[config.mk]
export PLATFORM = ihp-sg13g2
export DESIGN_NAME = crc_gen_param_flat
export DESIGN_NICKNAME = d
export VERILOG_FILES = /design/src/rtl/crc_gen_param_if.sv /design/src/rtl/crc_gen_param.sv /design/src/flat_wrapper.sv
export SDC_FILE = /design/constraint.sdc
export NUM_CORES = 1
export LEC_CHECK = 0
export BUFFER_PORTS_ARGS = -buffer_cell sg13g2_buf_2
export CAP_MARGIN = 20
export CORE_MARGIN = 20
export CORE_UTILIZATION = 54
export CTS_BUF_LIST = sg13g2_buf_4 sg13g2_buf_8
export CTS_CLUSTER_SIZE = 4
export DETAILED_ROUTE_END_ITERATION = 16
export PLACE_DENSITY = 0.79
export SKIP_LAST_GASP = 1
export SLEW_MARGIN = 0
export SYNTH_ARGS = -nofsm -noshare
export SYNTH_HDL_FRONTEND = slang
export SYNTH_SLANG_ARGS = --single-unit
[constraint.sdc]
create_clock -name clk -period 0.93 [get_ports clk]
set_input_delay 0 -clock clk [delete_from_list [all_inputs] [get_ports clk]]
set_output_delay 0 -clock clk [all_outputs]
set_load 0.1 [all_outputs]
[src/rtl/crc_gen_param_if.sv]
`default_nettype none
// ============================================================================
// Module      : crc_gen_param_if
// Description : Beat/result bundle between a frame source and crc_gen_param.
//               The master side drives payload beats and framing. The slave
//               side, which is the CRC generator, returns ready, the result
//               strobe, the serial append stream and the abort pulse.
//               crc_err is present only when CRC_CHECK_EN is defined.
// Revision    : 1.0 - initial release
// ============================================================================
interface crc_gen_param_if #(
    parameter int CRC_W  = 16,
    parameter int DATA_W = 1
) ();

    logic              din_valid;
    logic [DATA_W-1:0] din;
    logic              sof;
    logic              eof;
    logic              in_ready;
    logic [CRC_W-1:0]  crc_out;
    logic              crc_valid;
    logic              ser_out;
    logic              ser_valid;
    logic              frame_abort;
`ifdef CRC_CHECK_EN
    logic              crc_err;
`endif

    // Frame source side
    modport master (
`ifdef CRC_CHECK_EN
        input  crc_err,
`endif
        output din_valid,
        output din,
        output sof,
        output eof,
        input  in_ready,
        input  crc_out,
        input  crc_valid,
        input  ser_out,
        input  ser_valid,
        input  frame_abort
    );

    // CRC generator side
    modport slave (
`ifdef CRC_CHECK_EN
        output crc_err,
`endif
        input  din_valid,
        input  din,
        input  sof,
        input  eof,
        output in_ready,
        output crc_out,
        output crc_valid,
        output ser_out,
        output ser_valid,
        output frame_abort
    );

endinterface
`default_nettype wire

[src/rtl/crc_gen_param.sv]
`default_nettype none
// ============================================================================
// Module      : crc_gen_param
// Description : Parametrised, frame-aware CRC generator. It takes DATA_W bits
//               per beat (MSB first) with sof/eof framing and strobes a
//               registered result. It can optionally shift the CRC out
//               serially, MSB first, behind the payload.
//               Optional build macro CRC_CHECK_EN adds crc_err, which
//               compares the raw register against CHECK_RESIDUE (RX mode).
// Revision    : 1.0 - initial release
// ============================================================================
module crc_gen_param #(
    parameter int               CRC_W   = 16,
    parameter logic [CRC_W-1:0] POLY    = 16'h8005,
    parameter logic [CRC_W-1:0] INIT    = '0,
    parameter logic [CRC_W-1:0] XOR_OUT = '0,
    parameter int               DATA_W  = 1,
    parameter int               APPEND  = 1
`ifdef CRC_CHECK_EN
    ,
    parameter logic [CRC_W-1:0] CHECK_RESIDUE = '0
`endif
) (
    input  logic           clk,
    input  logic           reset,
    crc_gen_param_if.slave bus
);

    localparam int       c_CNT_W     = $clog2(CRC_W);
    localparam logic [1:0] c_ST_IDLE   = 2'd0;
    localparam logic [1:0] c_ST_CALC   = 2'd1;
    localparam logic [1:0] c_ST_FIN    = 2'd2;
    localparam logic [1:0] c_ST_APPEND = 2'd3;

    // DATA_W serial shift steps unrolled into one combinational update;
    // data[DATA_W-1] enters the register first.
    function automatic logic [CRC_W-1:0] f_crc_step(
        input logic [CRC_W-1:0]  crc_in,
        input logic [DATA_W-1:0] data
    );
        logic [CRC_W-1:0] v_crc;
        logic             v_fb;
        v_crc = crc_in;
        for (int i = DATA_W - 1; i >= 0; i--) begin
            v_fb  = v_crc[CRC_W-1] ^ data[i];
            v_crc = {v_crc[CRC_W-2:0], 1'b0} ^ ({CRC_W{v_fb}} & POLY);
        end
        return v_crc;
    endfunction

    logic [1:0]         r_state;
    logic [1:0]         w_state_next;
    logic [CRC_W-1:0]   r_crc;
    logic [CRC_W-1:0]   w_crc_seed;
    logic [CRC_W-1:0]   w_crc_next;
    logic [CRC_W-1:0]   r_crc_out;
    logic [CRC_W-1:0]   r_shift;
    logic [c_CNT_W-1:0] r_bit_cnt;
    logic               r_crc_valid;
    logic               r_frame_abort;
    logic               w_in_ready;
    logic               w_accept;
    logic               w_start;
    logic               w_take;
    logic               w_end;

    // Ready only in the accepting states and forced low while reset is held.
    assign w_in_ready = ~reset & ((r_state == c_ST_IDLE) | (r_state == c_ST_CALC));
    assign w_accept   = bus.din_valid & w_in_ready;
    // A sof beat always (re)starts a frame; in IDLE anything else is dropped.
    assign w_start    = w_accept & bus.sof;
    assign w_take     = w_start | (w_accept & (r_state == c_ST_CALC));
    assign w_end      = w_take & bus.eof;

    assign w_crc_seed = bus.sof ? INIT : r_crc;
    assign w_crc_next = f_crc_step(w_crc_seed, bus.din);

    // State register
    always_ff @(posedge clk) begin
        if (reset) begin
            r_state <= c_ST_IDLE;
        end else begin
            r_state <= w_state_next;
        end
    end

    // Next-state decode: framing beats steer IDLE/CALC, FIN is one cycle,
    // APPEND lasts until the bit counter reaches zero.
    always_comb begin
        w_state_next = r_state;
        case (r_state)
            c_ST_IDLE, c_ST_CALC: begin
                if (w_take) begin
                    w_state_next = bus.eof ? c_ST_FIN : c_ST_CALC;
                end
            end
            c_ST_FIN: begin
                w_state_next = (APPEND != 0) ? c_ST_APPEND : c_ST_IDLE;
            end
            c_ST_APPEND: begin
                if (r_bit_cnt == '0) begin
                    w_state_next = c_ST_IDLE;
                end
            end
            default: begin
                w_state_next = c_ST_IDLE;
            end
        endcase
    end

    // Running CRC register, updated on every beat that belongs to a frame.
    always_ff @(posedge clk) begin
        if (reset) begin
            r_crc <= INIT;
        end else if (w_take) begin
            r_crc <= w_crc_next;
        end
    end

    // Result and abort strobes, registered straight off the accepted beat so
    // the result is visible in the cycle spent in FIN.
    always_ff @(posedge clk) begin
        if (reset) begin
            r_crc_out     <= '0;
            r_crc_valid   <= 1'b0;
            r_frame_abort <= 1'b0;
        end else begin
            r_crc_valid   <= w_end;
            r_frame_abort <= w_start & (r_state == c_ST_CALC);
            if (w_end) begin
                r_crc_out <= w_crc_next ^ XOR_OUT;
            end
        end
    end

    // Append shifter: loaded with the final CRC in FIN, shifted MSB first.
    always_ff @(posedge clk) begin
        if (reset) begin
            r_shift   <= '0;
            r_bit_cnt <= '0;
        end else if (r_state == c_ST_FIN) begin
            r_shift   <= r_crc_out;
            r_bit_cnt <= c_CNT_W'(CRC_W - 1);
        end else if (r_state == c_ST_APPEND) begin
            r_shift   <= {r_shift[CRC_W-2:0], 1'b0};
            r_bit_cnt <= r_bit_cnt - 1'b1;
        end
    end

`ifdef CRC_CHECK_EN
    logic r_crc_err;

    // Residue compare on the raw register, before XOR_OUT, held with crc_out.
    always_ff @(posedge clk) begin
        if (reset) begin
            r_crc_err <= 1'b0;
        end else if (w_end) begin
            r_crc_err <= (w_crc_next != CHECK_RESIDUE);
        end
    end

    assign bus.crc_err = r_crc_err;
`endif

    assign bus.in_ready    = w_in_ready;
    assign bus.crc_out     = r_crc_out;
    assign bus.crc_valid   = r_crc_valid;
    assign bus.ser_valid   = (r_state == c_ST_APPEND);
    assign bus.ser_out     = (r_state == c_ST_APPEND) & r_shift[CRC_W-1];
    assign bus.frame_abort = r_frame_abort;

endmodule
`default_nettype wire
[src/flat_wrapper.sv]
// flat-port wrapper written by rule: the top's interface ports become plain ports
module crc_gen_param_flat 
#(
    parameter int               CRC_W   = 16,
    parameter logic [CRC_W-1:0] POLY    = 16'h8005,
    parameter logic [CRC_W-1:0] INIT    = '0,
    parameter logic [CRC_W-1:0] XOR_OUT = '0,
    parameter int               DATA_W  = 1,
    parameter int               APPEND  = 1

)
  (clk, reset, bus_din_valid, bus_din, bus_sof, bus_eof, bus_in_ready, bus_crc_out, bus_crc_valid, bus_ser_out, bus_ser_valid, bus_frame_abort);
  crc_gen_param_if #(.CRC_W(CRC_W), .DATA_W(DATA_W)) bus_i ();
  input  logic clk;
  input  logic reset;
  input wire logic [$bits(bus_i.din_valid)-1:0] bus_din_valid;
  input wire logic [$bits(bus_i.din)-1:0] bus_din;
  input wire logic [$bits(bus_i.sof)-1:0] bus_sof;
  input wire logic [$bits(bus_i.eof)-1:0] bus_eof;
  output wire logic [$bits(bus_i.in_ready)-1:0] bus_in_ready;
  output wire logic [$bits(bus_i.crc_out)-1:0] bus_crc_out;
  output wire logic [$bits(bus_i.crc_valid)-1:0] bus_crc_valid;
  output wire logic [$bits(bus_i.ser_out)-1:0] bus_ser_out;
  output wire logic [$bits(bus_i.ser_valid)-1:0] bus_ser_valid;
  output wire logic [$bits(bus_i.frame_abort)-1:0] bus_frame_abort;
  assign bus_i.din_valid = bus_din_valid;
  assign bus_i.din = bus_din;
  assign bus_i.sof = bus_sof;
  assign bus_i.eof = bus_eof;
  assign bus_in_ready = bus_i.in_ready;
  assign bus_crc_out = bus_i.crc_out;
  assign bus_crc_valid = bus_i.crc_valid;
  assign bus_ser_out = bus_i.ser_out;
  assign bus_ser_valid = bus_i.ser_valid;
  assign bus_frame_abort = bus_i.frame_abort;
  crc_gen_param #(.CRC_W(CRC_W), .POLY(POLY), .INIT(INIT), .XOR_OUT(XOR_OUT), .DATA_W(DATA_W), .APPEND(APPEND)) u_core (.clk(clk), .reset(reset), .bus(bus_i));
endmodule
==> flow_summary.yaml, run 1 <==
critical_path:
  cp_max_fo: 8
  r2r_cells: 6
  crit_chain: "or2_1 -> buf_2 -> nand3_1 -> buf_2 -> nand2b_1 -> a21oi_2"
  rr_startpoint: "u_core.r_state[0]$_SDFFE_PP0P_"
  crit_buf_inv: 2
  cp-end-kind: "flop"
  r2r_end: "u_core.r_crc[3]$_SDFFE_PP0P_"
  critPathMaxStageDelay_ns: 0.21
  timing.critical_path.mode_cell: "buf_2"
  cp_top_family: "simple AND/OR/NAND/NOR gates"
  cp.arrival_ns: 1.06
  worstSetupPathType: "reg2reg"
  startpoint_type: "flop"
  rrSetupSlack_ns: -0.02
  critPathSlowestCell: "dfrbpq_2"
  required_ns: 1.04
global_route:
  antenna_found_initial: 0
  grt_first_pass_wirelength_mm: 13.5
  grt_overflow: 0
  grt_util_all_layers_pct: 6.69
  grt_pass1_vias: 2204
  grt_max_degree: 9
layout:
  syn_to_final_growth_pct: 24.9
  multiInputGateArea_um2: 1910
  nets: 409
  drive_above_1_share_pct: 16.7
  antenna-diode-count: 0
  regArea_um2: 2750
  num-fill-cells: 398
  finalInstanceArea_um2: 6100
detailed_routing:
  drt-total-wl_mm: 8.39
  wl_metal3_mm: 3.42
  metal4WireLength_um: 352
  drtIter0Drc: 107
  route.detailed.drc: 0
  vias: 2122
  via_per_inst: 5.29
  detail-route-antenna-nets: 0
  dr.pass1.iters: 4
  drt-wirelength-per-cell_um: 20.9
  wl_metal2_mm: 4.62
power_and_ir_drop:
  p_per_area_nw_per_um2: 737
  p_leak_nw: 188
  power_mw: 4.49
  ir_drop_v: 0.00689
sta:
  setup_ws_ns: -0.0209
  hold_viol_final: 0
  finalSetupViolCount: 8
  fin_setup_tns_ns: -0.0583
  finClkSkew_ns: 0.00393
  period_share_pct: 102
  finalCriticalPeriod_ns: 0.951
  drv_fanout: 0
  fmax_mhz: 1050
  tightest_slew_ns: 0.223
  rsz0062_at_grt: "yes"
  slew_headroom_pct: 91.1
  drv_slew: 0
synth:
  synth.distinct_cells: 24
  synth_seq_area_share_pct: 56.2
  postSynthCellCount: 281
  ys_seq_elements: 56
  yosysTopAreaCell: "dfrbpq_1"
  synthMostInstantiatedCell: "dfrbpq_1"
  synthTopCellsByArea: "dfrbpq_1 (56%), a21oi_1 (8.0%), mux2_1 (5.9%)"
  synthFlopType: "dfrbpq_1"
  synth.cell_area_um2: 4880
  synth_top_area_share_pct: 56.2
  avgSynthCellArea_um2: 17.4
  synth_commonest_cells: "dfrbpq_1 (56), a21oi_1 (43), nand2_1 (32), nor2b_1 (23), nor2_1 (19)"
  yosys_warnings: 1
status:
  outcome: "finished with violations"
  violations: "setup timing"
floorplan:
  tapCellCount: 0
  rows: 24
  fp.dieW_um: 135
  initial_core_util_pct: 56.9
  io_pins: 27
  fp.dieArea_um2: 18200
  design.core.area_um2: 8580
  die_h_um: 135
min_path:
  min_path_cells: 3
  worstHoldStart: "bus_din"
  hold_class: "in2reg"
  hold_end: "u_core.bus.crc_out[0]$_SDFFE_PP0P_"
placement:
  gp_congestion: 0.469
  port_buffers: 26
  place_area_um2: 5740
  dpl.hpwl_mm: 6.35
clock_tree:
  hold_buffers: 0
  clockRootBuffer: "buf_4"
  clk_latency_ns: 0.23
  cts_buffers: 9
  cts_tree: "done"
  clkSlewWorstSetupHoldPaths_ns: 0.05
  clockBufferDepth: 2
  cts_sinks: 56
  cts_htree_levels: 3
flow_run:
  drv_cap: 0
-- metrics by stage --
stage	std cells	utilization (%)	hold WS, ns	setup WS (ns)
after floorplan	336	-	0.167	-0.358
after global placement	382	66.9	0.270	0.00786
after detailed placement	382	66.9	0.278	-0.0251
after CTS	400	69.7	0.0212	0.00130
after global routing	401	71.1	0.0307	-0.0924
final	401	71.1	0.0420	-0.0209
-- flip-flops by register name, indices dropped and copies added (netlist names) --
name and cells:
u_core.bus.crc_out 16, u_core.r_state 2, u_core.bus.frame_abort 1, u_core.r_crc 16, u_core.r_shift 16, u_core.bus.crc_valid 1, u_core.r_bit_cnt 4
-- routing by layer --
metal,vias to the layer above,GRT usage (%),part of all wire [%]
Metal1,1163,-,-
Metal2,908,18.0,55
Metal3,51,9.83,41
Metal4,0,0,4.2
Metal5,-,0,0
-- area by class of cell --
type                       count  share of cell area [%]
tie                           56                    6.66
clock buffer                   9                    2.14
multi-input combinational    192                    31.4
inverter                      12                    1.10
sequential                    56                    45.0
timing repair buffer          76                    13.7
-- where the power goes --
part / internal, mW / switching (mW)
Sequential: 3.29 / 0.0171
Clock: 0.357 / 0.488
Combinational: 0.145 / 0.199
Total: 3.79 / 0.704
-- worst register-to-register path, stage by stage (launching register included) --
cell and delay [ns]:
dfrbpq_2 0.21, or2_1 0.09, buf_2 0.09, nand3_1 0.12, buf_2 0.14, nand2b_1 0.12, a21oi_2 0.07
-- worst max-delay path by stage --
stage	start	slack, ns	endpoint	cells past startpoint
5_1_grt	u_core.r_state[0]$_SDFFE_PP0P_	-0.09	u_core.r_crc[3]$_SDFFE_PP0P_	6
3_5_place_dp	u_core.r_state[0]$_SDFFE_PP0P_	-0.03	u_core.r_shift[3]$_SDFFE_PP0P_	5
6_report	u_core.r_state[0]$_SDFFE_PP0P_	-0.02	u_core.r_crc[3]$_SDFFE_PP0P_	6
4_1_cts	u_core.r_state[1]$_SDFFE_PP0P_	0.001	u_core.bus.crc_out[7]$_SDFFE_PP0P_	7
2_1_floorplan	u_core.r_state[1]$_SDFFE_PP0P_	-0.36	u_core.bus.crc_out[10]$_SDFFE_PP0P_	7
3_3_place_gp	u_core.r_state[0]$_SDFFE_PP0P_	0.008	u_core.r_shift[3]$_SDFFE_PP0P_	5
-- logic make-up after synthesis --
kind of cell,count (synthesis),share of synthesized area [%]
and+or+nand+nor,111,19.9
AOI/OAI and AO/OA,60,11.3
DFF,56,56.2
buffers and inverters,32,5.09
muxes,16,5.95
xor gates and xnor gates,5,1.49
other,1,0.149
-- cells in the final DEF, fill, tap and decap left out --
| cell | synthesis | routed |
|---|---|---|
| xnor2_1 | 5 | 5 |
| buf_1 | 16 | 30 |
| inv_1 | 11 | 11 |
| and3_1 | 2 | 2 |
| and2_2 | 0 | 2 |
| nand2_1 | 32 | 29 |
| nand4_1 | 1 | 1 |
| buf_16 | 0 | 3 |
| mux2_1 | 16 | 16 |
| dfrbpq_2 | 0 | 2 |
| nand2b_1 | 6 | 6 |
| nor2_2 | 1 | 1 |
| tiehi | 1 | 56 |
| buf_2 | 2 | 35 |
| dfrbpq_1 | 56 | 54 |
| o21ai_1 | 16 | 16 |
| nor3_2 | 0 | 1 |
| nand3b_1 | 12 | 12 |
| a21oi_2 | 0 | 2 |
| buf_8 | 2 | 5 |
| nand3_1 | 6 | 6 |
| a21oi_1 | 43 | 41 |
| nor2b_1 | 23 | 23 |
| or2_1 | 2 | 2 |
| inv_2 | 1 | 1 |
| nand2_2 | 0 | 3 |
| and2_1 | 5 | 3 |
| a221oi_1 | 1 | 1 |
| nor2_1 | 19 | 19 |
| buf_4 | 0 | 12 |
| nor3_1 | 2 | 1 |
-- what timing repair did --
item,4_1_cts,5_1_grt
resized for setup,13,16
pin swaps,3,8
setup buffers,9,2
cloned,0,0
setup endpoints to repair,27,33
Power figures use the tool's default switching activity.
==> run 2: changes to the inputs <==
CORE_UTILIZATION = 60   (was 54)
PLACE_DENSITY = unset   (was 0.79)
PLACE_DENSITY_LB_ADDON = 0.25   (was unset)
clock period = 1.06 ns   (was 0.93 ns; I/O delays follow)
==> run 2 against run 1 <==
Net effect:
- the flow now finishes without violations
- total power down 13%
- flip-flop and latch count did not move
- wire length shrank 4.7%
- core utilization up 4.6 points
- non-clock buffer count decreased by 12
- critical path depth grew 1
- sequential power down 12%
- register-to-register slack improved by 0.07 ns
- first-iteration DRC count rose by 1.9%
- clock power fell by 12%
- via count decreased by 0.19%
- largest power group unchanged
- highest routed layer is now Metal5
==> flow_summary.yaml, run 2 (same netlist as run 1, synthesis figures left out) <==
status:
  outcome: "finished, final reports clean"
power_and_ir_drop:
  internal_power_mw: 3.30
  p_clk_share_pct: 19.0
  p_leak_nw: 149
  p_sw_uw: 612
  p_comb_share_pct: 7.0
  ir_drop_v: 0.00937
  p_per_area_nw_per_um2: 663
  netSwitchingFraction_pct: 15.6
  seq_power_share_pct: 74.0
sta:
  hold_slack_ns: 0.0191
  period_share_pct: 96.7
  drv_fanout: 0
  rsz0062_at_grt: "yes"
  finClkSkew_ns: 0.00375
  finalSetupViolCount: 0
  drv_slew: 0
  hold_viol_final: 0
  fmax_mhz: 976
  finalCriticalPeriod_ns: 1.02
  slew_headroom_pct: 91.1
  tightest_slew_ns: 0.223
  setup_ws_ns: 0.0354
global_route:
  antenna_found_initial: 0
  grt_util_all_layers_pct: 6.86
  grt_overflow: 0
  grt_max_degree: 9
  grt_first_pass_wirelength_mm: 13.3
  grt_pass1_vias: 2166
critical_path:
  required_ns: 1.16
  worstSetupPathType: "in2reg"
  startpoint_type: "input port"
  cp_max_fo: 8
  cp-end-kind: "flop"
  cp.arrival_ns: 1.13
detailed_routing:
  drt-total-wl_mm: 8.00
  detail-route-antenna-nets: 0
  wl_metal3_mm: 3.34
  drt-wirelength-per-cell_um: 20.6
  route.detailed.drc: 0
  highest_layer: "Metal5"
  via_per_inst: 5.44
  dr.pass1.iters: 4
  drtIter0Drc: 109
  wl_metal2_mm: 4.54
  vias: 2118
  metal4WireLength_um: 118
layout:
  nets: 397
  syn_to_final_growth_pct: 21.0
  stdcell_count: 389
  finalInstanceArea_um2: 5910
  layout_commonest_cell: "tiehi"
  drive_above_1_share_pct: 13.1
  antenna-diode-count: 0
  final_cell_mix: "tiehi (56), dfrbpq_1 (55), a21oi_1 (43)"
  finish.utilization_pct: 75.7
clock_tree:
  cts_htree_levels: 3
  cts_tree: "done"
  cts_sinks: 56
  cts_buffers: 9
  clockRootBuffer: "buf_4"
  clockBufferDepth: 2
  clkSlewWorstSetupHoldPaths_ns: 0.05
  clk_latency_ns: 0.23
floorplan:
  initial_core_util_pct: 62.5
  fp.dieW_um: 130
  rows: 23
  io_pins: 27
  die_h_um: 130
  tapCellCount: 0
  design.core.area_um2: 7800
  fp.dieArea_um2: 16900
placement:
  place_inst: 375
  dpl.hpwl_mm: 6.19
  place_area_um2: 5670
  place_ws_ns: -0.00212
  gp_congestion: 0.486
  port_buffers: 26
min_path:
  hold_class: "in2reg"
flow_run:
  drv_cap: 0
run 2: cell types whose count changed in the layout (fill, tap and decap cells not counted):
cell / delta
buf_1: -4
dlygate4sd3_1: +1
dfrbpq_2: -1
nor3_2: -1
a21oi_2: -2
nor3_1: +1
nand2_2: -3
nand2_1: +3
dfrbpq_1: +1
buf_16: -1
buf_2: -6
a21oi_1: +2
buf_8: -2
run 2: through the flow:
step	TNS, ns	power (mW)
2_1_floorplan	-4.10	3.13
3_3_place_gp	0	3.18
3_5_place_dp	-0.00212	3.19
4_1_cts	0	3.92
5_1_grt	-0.106	4.02
6_report	0	3.91
run 2: final timing paths:
| check | slack, ns | from | endpoint | cells after the start |
|---|---|---|---|---|
| setup / recovery | 0.04 | reset | u_core.bus.crc_out[15]$_SDFFE_PP0P_ | 7 |
| hold / removal | 0.02 | bus_eof | u_core.r_state[0]$_SDFFE_PP0P_ | 4 |
| setup reg to reg | 0.05 | u_core.r_state[1]$_SDFFE_PP0P_ | u_core.bus.crc_out[15]$_SDFFE_PP0P_ | 5 |
| hold reg to reg | 0.30 | u_core.r_crc[9]$_SDFFE_PP0P_ | u_core.r_crc[9]$_SDFFE_PP0P_ | 2 |
run 2: routing by layer:
layer	GRT usage, %	vias up
Metal1	-	1136
Metal2	18.2	950
Metal3	10.3	30
Metal4	0	2
Metal5	0	-
run 2: area by class of cell:
cell class	instances	area (um^2)
flip-flops and latches	56	2750
fillers	352	1900
multi-input cells	192	1890
repair buffers	64	673
tie cells	56	406
clock buffers	9	131
inverters	12	67.1
run 2: repair_timing:
action	4_1_cts	5_1_grt
pin swaps	0	5
setup buffers	0	4
endpoints found under the hold margin	3	0
resized for setup	8	9
setup endpoints to repair	3	22
hold buffers	1	0
run 2: power groups by stage:
stage / logic, mW / registers (mW) / clock network (mW)
5_1_grt: 0.298 / 2.89 / 0.831
4_1_cts: 0.261 / 2.89 / 0.762
2_1_floorplan: 0.172 / 2.96 / 0
3_5_place_dp: 0.249 / 2.94 / 0
6_report: 0.275 / 2.90 / 0.744
3_3_place_gp: 0.246 / 2.94 / 0
run 2: critical path, cell delays in order:
cell           delay [ns]
dlygate4sd3_1        0.37
buf_4                0.10
nor2_2               0.07
nand4_1              0.21
buf_2                0.14
buf_1                0.13
o21ai_1              0.12
==> run 3: changes to the inputs <==
CAP_MARGIN = 25   (was 20)
RECOVER_POWER = 25   (was unset)
==> run 3 against run 2 <==
Net effect:
- sequential power is essentially flat
- clock skew is essentially flat
- die area is the same
==> flow_summary.yaml, run 3 (same netlist as run 1, synthesis figures left out) <==
floorplan:
  design.core.area_um2: 7800
  fp.dieW_um: 130
  initial_core_util_pct: 62.5
  die_h_um: 130
  io_pins: 27
  tapCellCount: 0
  rows: 23
  fp.dieArea_um2: 16900
layout:
  syn_to_final_growth_pct: 20.4
  layout_commonest_cell: "tiehi"
  stdcell_count: 389
  finalInstanceArea_um2: 5880
  nets: 397
  antenna-diode-count: 0
  final_cell_mix: "tiehi (56), dfrbpq_1 (55), a21oi_1 (43), buf_1 (43), nand2_1 (32)"
  drive_above_1_share_pct: 8.74
clock_tree:
  clockRootBuffer: "buf_4"
  cts_tree: "done"
  cts_sinks: 56
  clk_latency_ns: 0.23
  cts_htree_levels: 3
  clockBufferDepth: 2
  cts_buffers: 9
  clkSlewWorstSetupHoldPaths_ns: 0.05
critical_path:
  rrSetupSlack_ns: 0.05
  required_ns: 1.16
  crit_chain: "dlygate4sd3_1 -> buf_4 -> nor2_2 -> nand4_1 -> buf_2 -> buf_1 -> o21ai_1"
  cp-end-kind: "flop"
  worstSetupPathType: "in2reg"
  cp_top_family: "buffers and inverters"
  startpoint_type: "input port"
  crit_buf_inv: 4
  critPathMaxStageDelay_ns: 0.37
  cp_max_fo: 8
  r2r_cells: 5
  cp.arrival_ns: 1.13
  critPathSlowestCell: "dlygate4sd3_1"
  r2r_end: "u_core.bus.crc_out[15]$_SDFFE_PP0P_"
  rr_startpoint: "u_core.r_state[1]$_SDFFE_PP0P_"
sta:
  hold_viol_final: 0
  finalCriticalPeriod_ns: 1.02
  tightest_slew_ns: 0.440
  setup_ws_ns: 0.0354
  drv_fanout: 0
  finalSetupViolCount: 0
  drv_slew: 0
  period_share_pct: 96.7
  rsz0062_at_grt: "yes"
  finClkSkew_ns: 0.00384
  fmax_mhz: 976
  slew_headroom_pct: 82.4
power_and_ir_drop:
  ir_drop_v: 0.0127
  power_mw: 3.91
  p_comb_share_pct: 7.0
  netSwitchingFraction_pct: 15.6
  p_leak_nw: 148
  internal_power_mw: 3.30
  p_clk_share_pct: 19.0
  seq_power_share_pct: 74.0
  p_per_area_nw_per_um2: 666
  p_sw_uw: 612
min_path:
  worstHoldStart: "bus_eof"
  hold_class: "in2reg"
  hold_end: "u_core.r_state[0]$_SDFFE_PP0P_"
  min_path_cells: 4
placement:
  place_inst: 375
  port_buffers: 26
  place_ws_ns: -0.00212
  dpl.hpwl_mm: 6.19
  place_area_um2: 5670
  gp_congestion: 0.486
detailed_routing:
  drt-wirelength-per-cell_um: 20.5
  metal4WireLength_um: 105
  dr.pass1.iters: 4
  via_per_inst: 5.42
  route.detailed.drc: 0
  drtIter0Drc: 89
  vias: 2108
  highest_layer: "Metal5"
  drt-total-wl_mm: 7.96
  wl_metal3_mm: 3.33
  detail-route-antenna-nets: 0
  wl_metal2_mm: 4.52
flow_run:
  drv_cap: 0
global_route:
  grt_max_degree: 9
  grt_util_all_layers_pct: 6.86
  grt_overflow: 0
  antenna_found_initial: 0
  grt_first_pass_wirelength_mm: 13.3
  grt_pass1_vias: 2166
status:
  outcome: "finished, final reports clean"
## run 3: changes by cell type in the layout (fill, tap and decap cells not counted)
| cell | change |
|---|---|
| buf_1 | +17 |
| buf_2 | -17 |
## run 3: area by class of cell
type                            count  area [um^2]
Timing Repair Buffer               64          642
Clock buffer                        9          131
Multi-Input combinational cell    192         1890
Fill cell                         362         1930
Tie cell                           56          406
Sequential cell                    56         2750
Inverter                           12         67.1
## run 3: power by group through the flow
stage               sequential (mW)  combinational, mW  clock (mW)
floorplan                      2.96              0.172           0
global placement               2.94              0.246           0
detailed placement             2.94              0.249           0
CTS                            2.89              0.261       0.762
global route                   2.89              0.296       0.831
finish                         2.90              0.273       0.744
## run 3: per-layer routing
metal	global-route usage, %	up-vias
Metal1	-	1136
Metal3	10.3	28
Metal5	0	-
Metal2	18.2	942
Metal4	0	2
## run 3: worst max-delay path by stage
stage	from	end	slack, ns	depth (start not counted)
3_5_place_dp	u_core.r_state[1]$_SDFFE_PP0P_	u_core.r_shift[8]$_SDFFE_PP0P_	-0.002	7
3_3_place_gp	u_core.r_state[0]$_SDFFE_PP0P_	u_core.r_state[0]$_SDFFE_PP0P_	0.03	6
5_1_grt	u_core.r_state[1]$_SDFFE_PP0P_	u_core.bus.crc_out[6]$_SDFFE_PP0P_	-0.03	6
4_1_cts	u_core.r_state[1]$_SDFFE_PP0P_	bus_ser_out	0.004	5
6_report	reset	u_core.bus.crc_out[15]$_SDFFE_PP0P_	0.04	7
2_1_floorplan	u_core.r_state[1]$_SDFFE_PP0P_	u_core.bus.crc_out[10]$_SDFFE_PP0P_	-0.23	7
## run 3: what timing repair did
| item | CTS | global route |
|---|---|---|
| pin swaps | 0 | 5 |
| gates resized for setup | 8 | 9 |
| hold endpoints to repair | 3 | 0 |
| setup buffers | 0 | 4 |
| setup endpoints to repair | 3 | 22 |
| hold buffers | 1 | 0 |
## run 3: worst reg2reg max path, stage delays in order, from the launching register on
cell and delay [ns]:
dfrbpq_2 0.22, nor2_2 0.07, nand4_1 0.21, buf_2 0.14, buf_1 0.13, o21ai_1 0.12
## run 3: stage by stage
stage	utilization (%)	hold WS [ns]	setup TNS [ns]
after floorplan	-	0.167	-4.10
after global placement	72.6	0.183	0
after detailed placement	72.6	0.185	-0.00212
after CTS	74.9	0.0105	0
after global routing	75.3	0.00435	-0.106
final	75.3	0.0189	0
